File: src/rtl/bean_tracker.sv
// bean_tracker: owns the 40x30 bean occupancy map shown by the display.
// Each game tick it looks up the tile under Pacman's sprite centre.
// If that tile holds a bean, it eats the bean, bumps the score and
// counts down the remaining beans. all_eaten flags an empty map.
module bean_tracker #(
  parameter int COLS       = 40,
  parameter int ROWS       = 30,
  parameter int TILE_SHIFT = 4,
  parameter int SPR_HALF   = 16,
  parameter logic [COLS*ROWS-1:0] INIT_MAP = '0,
  parameter int BEAN_TOTAL = 0
) (
  input  logic                 clk,
  input  logic                 clrn,
  input  logic                 tick,
  input  logic                 restart,
  input  logic                 over,
  input  logic [9:0]           PacX,
  input  logic [8:0]           PacY,
  output logic [COLS*ROWS-1:0] beanmap,
  output logic [10:0]          score,
  output logic                 eat_pulse,
  output logic                 all_eaten,
  output logic                 busy
);

  typedef enum logic [1:0] {
    IDLE  = 2'd0,
    LATCH = 2'd1,
    CHECK = 2'd2
  } state_t;

  localparam logic [10:0] SCORE_MAX  = 11'h7FF;
  localparam logic [10:0] TOTAL_INIT = 11'(BEAN_TOTAL);

  state_t      state;
  logic [10:0] cx;
  logic [9:0]  cy;
  logic [10:0] idx;
  logic        valid;
  logic [10:0] remaining;

  logic [6:0]  col;
  logic [5:0]  row;
  logic        next_valid;
  logic [10:0] next_idx;

  // Tile coordinates of the latched sprite centre and the matching map index.
  // The product uses only the row/col bits that can be in range; out-of-range
  // tiles are caught by next_valid, so the index is never trusted for them.
  always_comb begin
    col        = 7'(cx >> TILE_SHIFT);
    row        = 6'(cy >> TILE_SHIFT);
    next_valid = (32'(col) < COLS) && (32'(row) < ROWS);
    next_idx   = 11'(row[4:0]) * 11'(COLS) + 11'(col[5:0]);
  end

  // Lookup FSM with registered outputs; restart behaves exactly like reset.
  always_ff @(posedge clk) begin
    if (!clrn || restart) begin
      state     <= IDLE;
      beanmap   <= INIT_MAP;
      score     <= '0;
      remaining <= TOTAL_INIT;
      all_eaten <= (TOTAL_INIT == 11'd0);
      eat_pulse <= 1'b0;
      busy      <= 1'b0;
      cx        <= '0;
      cy        <= '0;
      idx       <= '0;
      valid     <= 1'b0;
    end else begin
      eat_pulse <= 1'b0;
      case (state)
        IDLE: begin
          if (tick && !over && !all_eaten) begin
            cx    <= {1'b0, PacX} + 11'(SPR_HALF);
            cy    <= {1'b0, PacY} + 10'(SPR_HALF);
            busy  <= 1'b1;
            state <= LATCH;
          end
        end
        LATCH: begin
          idx   <= next_idx;
          valid <= next_valid;
          state <= CHECK;
        end
        CHECK: begin
          if (valid && beanmap[idx]) begin
            beanmap[idx] <= 1'b0;
            if (score != SCORE_MAX) begin
              score <= score + 11'd1;
            end
            remaining <= remaining - 11'd1;
            all_eaten <= (remaining == 11'd1);
            eat_pulse <= 1'b1;
          end
          busy  <= 1'b0;
          state <= IDLE;
        end
        default: begin
          busy  <= 1'b0;
          state <= IDLE;
        end
      endcase
    end
  end

endmodule

File: config.mk
export PLATFORM = asap7
export DESIGN_NAME = bean_tracker
export DESIGN_NICKNAME = d
export VERILOG_FILES = /design/src/rtl/bean_tracker.sv
export SDC_FILE = /design/constraint.sdc
export NUM_CORES = 2
export LEC_CHECK = 0
export ABC_AREA = 1
export BUFFER_PORTS_ARGS = -buffer_cell BUFx4_ASAP7_75t_R
export CAP_MARGIN = 40
export CORE_ASPECT_RATIO = 0.8
export CORE_MARGIN = 0.75
export CORE_UTILIZATION = 55
export CORNER = TC
export DETAILED_ROUTE_END_ITERATION = 8
export PLACE_DENSITY_LB_ADDON = 0.05
export SLEW_MARGIN = 0
export SYNTH_ARGS = -nofsm -noshare
export SYNTH_HDL_FRONTEND = slang
export SYNTH_SLANG_ARGS = --single-unit
File: constraint.sdc
# times in ps, capacitances in fF
create_clock -name clk -period 1130 [get_ports clk]
set_input_delay 226 -clock clk [delete_from_list [all_inputs] [get_ports clk]]
set_output_delay 226 -clock clk [all_outputs]
set_load 2 [all_outputs]
After elaboration in Yosys (flattened, before gate mapping)
Index checks and enable logic that the tools add are counted.
- register bits after elaboration: 1260
- input bits: 24
- output and inout port bits: 1214
- word-level logic and storage cells: 54
- add/subtract/negate cells: 5
- $mul: 1
- $lt $le $gt $ge: 4
- equality and inequality tests: 5
- mux-type cells: 9
- bitwise operators: 4
- reductions and logical operators: 15
- operators by type and width (operator ; count):
    bitwise AND 1200 bit ; 1
    NOT 1200 bit ; 1
    < comparator 11 x 12 -> 1 bit, second input constant ; 1
    adder 10 x 5 -> 11 bit, second input constant ; 1
    adder 11 x 1 -> 11 bit, second input constant ; 1
    adder 11 x 6 -> 11 bit ; 1
    binary-select mux 1 bit (select 11 bit) ; 1
    demux 1 bit (select 11 bit) ; 1
    == test 11 x 1 -> 1 bit, second input constant ; 1
    greater-or-equal comparator 11 x 1 -> 1 bit, second input constant ; 1
    inequality test 11 bit, second input constant ; 1
    subtractor 11 x 1 -> 11 bit, second input constant ; 1
    adder 9 x 5 -> 10 bit, second input constant ; 1
    multiplier 5 x 3 -> 8 bit, second input constant ; 1
    < comparator 7 x 6 -> 1 bit, second input constant ; 1
    < comparator 6 x 5 -> 1 bit, second input constant ; 1
    AND reduction 2 bit ; 3
    logical AND 1 bit ; 5
    two-way mux 1 bit ; 4
    one-hot mux 2 bit (2 select lines) ; 1
    logical NOT 1 bit ; 3
    AND reduction 3 bit ; 1
    == test 2 x 1 -> 1 bit, second input constant ; 1
    == test 2 bit, second input constant ; 1
    other kinds (7) ; 8

Longest topological paths before layout
- depth in word-level cells: 6
- gate-level depth with buffers: 21
- gate-level depth less buffers: 16

Worst setup path after synthesis
Ideal clock, no wire load.
- kind: register to register
- start point: register idx[2]
- end point: register score[1]
- setup time: 21.5 ps
- arrival: 444.6 ps
- data required time: 1108.5 ps
- path slack: 663.9 ps
- cell stages (with the launch flop): 20
- path buffers: 5
- period minus slack after synthesis: 466.1 ps
- cells stage by stage: DFFHQNx1 -> INVx2 -> AND3x1 -> INVx2 -> BUFx6f -> BUFx3 -> AOI21x1 -> NOR2x1 -> NAND2x1 -> OAI21x1 -> NAND2x1 -> NOR2x1 -> AOI21x1 -> NOR3x1 -> AOI21x1 -> BUFx10 -> BUFx12f -> BUFx12f -> NAND3x1 -> AOI21x1
- longest elaborated chain between the ends: 4
- RTL lines (what ; RTL line ; RTL):
    start, declared ; 39 ; logic [10:0] idx;
    start signal, assigned ; 84 ; idx <= next_idx;
    binary-select mux 1 bit (select 11 bit) ; 89 ; if (valid && beanmap[idx]) begin
    two-way mux 1 bit (implied by the code) ; 89 ;
    logical AND 1 bit ; 89 ;
    AND reduction 3 bit (no line) ; -- ;
    end signal, assigned ; 92 ; score <= score + 11'd1;
    end, declared ; 21 ; output logic [10:0] score,
No other way between the ends. The select of a mux whose other input is x is not followed.
A chain may end at the register's enable or synchronous reset.

Final worst setup path
- start point: register idx[0]
- end point: register beanmap[589]
- longest elaborated chain between the ends: 6
- elaborated cells on any way between the ends: 11
- those cells by class: 2 x order compare; 4 x mux; 2 x bitwise; 3 x reduce/logical
- RTL lines (what ; RTL line ; RTL):
    branches (longest 6 deep; another with binary-select mux 1 bit (select 11 bit)) ; -- ;
    end signal, assigned ; 62 ; beanmap <= INIT_MAP;
    end signal, assigned by index ; 90 ; beanmap[idx] <= 1'b0;
    end, declared ; 20 ; output logic [COLS*ROWS-1:0] beanmap,
Parallel ways; which one is timed is not known. The select of a mux whose other input is x is not followed.

==> flow_metrics.env <==
export IMPL_yosysWarnings=1
export IMPL_worst_slew_pin_slew_ps=342.9
export IMPL_max_freq_mhz=1098
export IMPL_ys_flop_type="DFFHQNx1"
export IMPL_antenna_left=0
export IMPL_grt_pass1_vias=65248
export IMPL_vias=79515
export IMPL_status="complete, but fails checks"
export IMPL_rows=144
export IMPL_p_leak_uw=1.057
export IMPL_clk_latency_ps=104
export IMPL_hold_viol=0
export IMPL_die_area_um2=2030
export IMPL_crit_type="reg -> reg"
export IMPL_overflow=0
export IMPL_antennaDiodeCount=0
export IMPL_grt_max_degree=126
export IMPL_ys_seq_area_share_pct=35.00
export IMPL_period_needed_ps=911.1
export IMPL_maxSlewViolCount=59
export IMPL_syn_to_final_growth_pct=12.12
export IMPL_cts_hold_buf=0
export IMPL_nFillCells=9852
export IMPL_hold_depth=1
export IMPL_instances_no_fill=9022
export IMPL_wl_per_cell_um=3.952
export IMPL_initialDrtViolationCount=1318
export IMPL_avgSynthCellArea_um2=0.1335
export IMPL_io_buffers=1229
export IMPL_start_kind="register"
export IMPL_r2r_setup_slack_ps=219
export IMPL_relSlewSlack_pct=-7.159
export IMPL_start_util_pct=55.15
export IMPL_cts_buffer_depth=3
export IMPL_hp_class="reg -> reg"
export IMPL_post_cts_setup_buffers=0
export IMPL_ff2ff_path_depth=19
export IMPL_final_nets=8633
export IMPL_arrival_ps=994
export IMPL_die_w_um=50.19
export IMPL_cts_repair_resized=0
export IMPL_async_flop_share_pct=0
export IMPL_clock_skew_ps=15.37
export IMPL_critical_path_required_ps=1213
export IMPL_viasPerCell=8.813
export IMPL_cp_end_kind="register"
export IMPL_seq_area_um2=365.1
export IMPL_multiInputGateArea_um2=545.3
export IMPL_dp_hpwl_um=24180
export IMPL_io_pins=1238
export IMPL_drtPass1Iterations=5
export IMPL_synth_distinct_cells=38
export IMPL_ys_ff_latch=1252
export IMPL_htree_levels=3
export IMPL_synthCells=7816
export IMPL_r2r_start="idx[0]$_SDFFE_PP0P_"
export IMPL_maxCapViolCount=0
export IMPL_setup_viol=0
export IMPL_rsz0062_at_grt="no"
export IMPL_fin_crit_sh_pct=80.63
export IMPL_postRouteWirelength_um=35650
export IMPL_worstReg2RegEnd="beanmap[589]$_SDFFE_PP0P_"
export IMPL_min_to="beanmap[818]$_SDFFE_PP0P_"
export IMPL_grt_pass1_wl_um=48160
export IMPL_cts_tree="done"
export IMPL_violations="slew limit"
export IMPL_hp_start="beanmap[818]$_SDFFE_PP0P_"
export IMPL_power_density_nw_per_um2=2204
export IMPL_cts_root_buf="BUFx16f"
export IMPL_place_gp_congestion=0.6101
export IMPL_clkSlewWorstSetupHoldPaths_ps=18
export IMPL_fp_dieH_um=40.45
export IMPL_syn_num_nets=7843
export IMPL_cts_sinks=1252
export IMPL_drive_gt1_share_pct=19.22
export IMPL_fp_coreArea_um2=1892
export IMPL_dpl_cell_count=8887
export IMPL_crit_fanout=72
export IMPL_grt_util_all_layers_pct=20.23
export IMPL_finalSetupTns_ps=0
export IMPL_peakVddDrop_uv=1993
export IMPL_drc=0
export IMPL_numCtsBuffers=69
export IMPL_p_total_uw=2578
export IMPL_synth_area_um2=1043
==> cell usage in the layout, fill, tap and decap left out, drive strengths merged, types with 5 or more instances in the layout <==
master and n:
OR3 9, OA21 29, AND2 18, BUF 1549, INV 1293, OAI21 349, NAND2 231, NAND3 13
AOI22 279, DFFHQN 1252, CKINVDC 5, NOR2 1986, AOI21 333, AO22 6, AO21 33, AND3 25
AOI211 1202, XOR2 25
==> registers in the layout, indices dropped and copies added, names as in the netlist <==
name	count
state	2
cx	7
eat_pulse	1
remaining	11
cy	6
valid	1
all_eaten	1
idx	11
busy	1
score	11
beanmap	1200
==> cell type report <==
type	count	share of cell area (%)
tap	361	0.9000
clock inverter	16	0.2393
sequential	1252	31.22
clock buffer	110	3.099
multi-input combinational	4562	46.62
timing repair buffer	1439	13.09
inverter	1282	4.833
==> synth_stat cells, drive strengths merged (29+ instances only) <==
cell type	n	share of area (%)
DFFHQN	1252	35
BUF	720	7.3
OAI21	349	3.9
AOI22	279	3.9
INV	1282	5.4
AOI211	1202	20
NAND2	231	1.9
OA21	29	0.28
AO21	33	0.28
NOR2	1986	17
AOI21	333	3.7
==> critical path: stages, from the launching register on <==
cell	delay, ps
DFFHQNx3	109
BUFx3	68
BUFx24	51
BUFx3	59
BUFx24	49
NOR2x1	25
OAI21x1	13
AOI21x1	19
NOR2x1	21
NAND2x1	18
OAI21x1	11
NAND2x1	29
NOR2x1	22
AOI21x1	32
NOR3x1	28
AOI21x1	30
BUFx6f	31
BUFx10	37
BUFx24	50
AOI211x1	38
==> per-layer routing <==
layer  vias up  part of all wire [%]  wire length [um]  track usage, %
M1       26869                     -                 -               -
M7           -                 0.020                 7               0
M6           4                 0.017                 6               0
M3        6937                    47             16780           40.05
M2       44523                    34             12230           46.58
M5          20                   3.5              1234           3.727
M4        1162                    15              5394           8.400
==> worst max-delay path by stage <==
stage | from | endpoint | slack [ps] | cells past startpoint
after floorplan | idx[2]$_SDFFE_PP0P_ | score[1]$_SDFFE_PP0P_ | 664 | 19
after global placement | idx[0]$_SDFFE_PP0P_ | remaining[3]$_SDFFE_PP0P_ | 288 | 16
after detailed placement | idx[0]$_SDFFE_PP0P_ | beanmap[803]$_SDFFE_PP0P_ | 328 | 19
after CTS | idx[0]$_SDFFE_PP0P_ | beanmap[803]$_SDFFE_PP0P_ | 317 | 19
after global routing | idx[0]$_SDFFE_PP0P_ | beanmap[572]$_SDFFE_PP0P_ | 225 | 18
final | idx[0]$_SDFFE_PP0P_ | beanmap[589]$_SDFFE_PP0P_ | 219 | 19
==> cells by family (layout without fill, tap and decap cells) <==
logic type,count (synthesis),after routing,synth area share [%]
adder cells (fa/ha/maj),3,3,0.05870
AND/OR/NAND/NOR,2289,2289,19.32
buffers and inverters,2002,2847,12.73
XOR/XNOR,29,29,0.4458
AO/OA/AOI/OAI,2241,2241,32.45
flip-flops,1252,1252,35.00
==> power breakdown <==
group | switching [uW] | leakage, uW | internal (uW) | total [uW]
registers | 0 | 0.274 | 1310 | 1310
clock network | 506 | 0.0600 | 718 | 1220
logic | 34.3 | 0.723 | 7.40 | 42.4
total | 541 | 1.06 | 2040 | 2580
==> stage by stage <==
step,setup slack (ps),hold WS [ps],instance area [um2],util (%)
6_report,218.9,53.35,1170,61.83
5_1_grt,224.7,53.95,1170,61.83
4_1_cts,316.6,54.09,1166,61.63
3_5_place_dp,328.1,53.81,1127,59.57
3_3_place_gp,287.8,53.53,1123,59.37
2_1_floorplan,663.9,50.45,1043,-
Power figures use the tool's default switching activity.
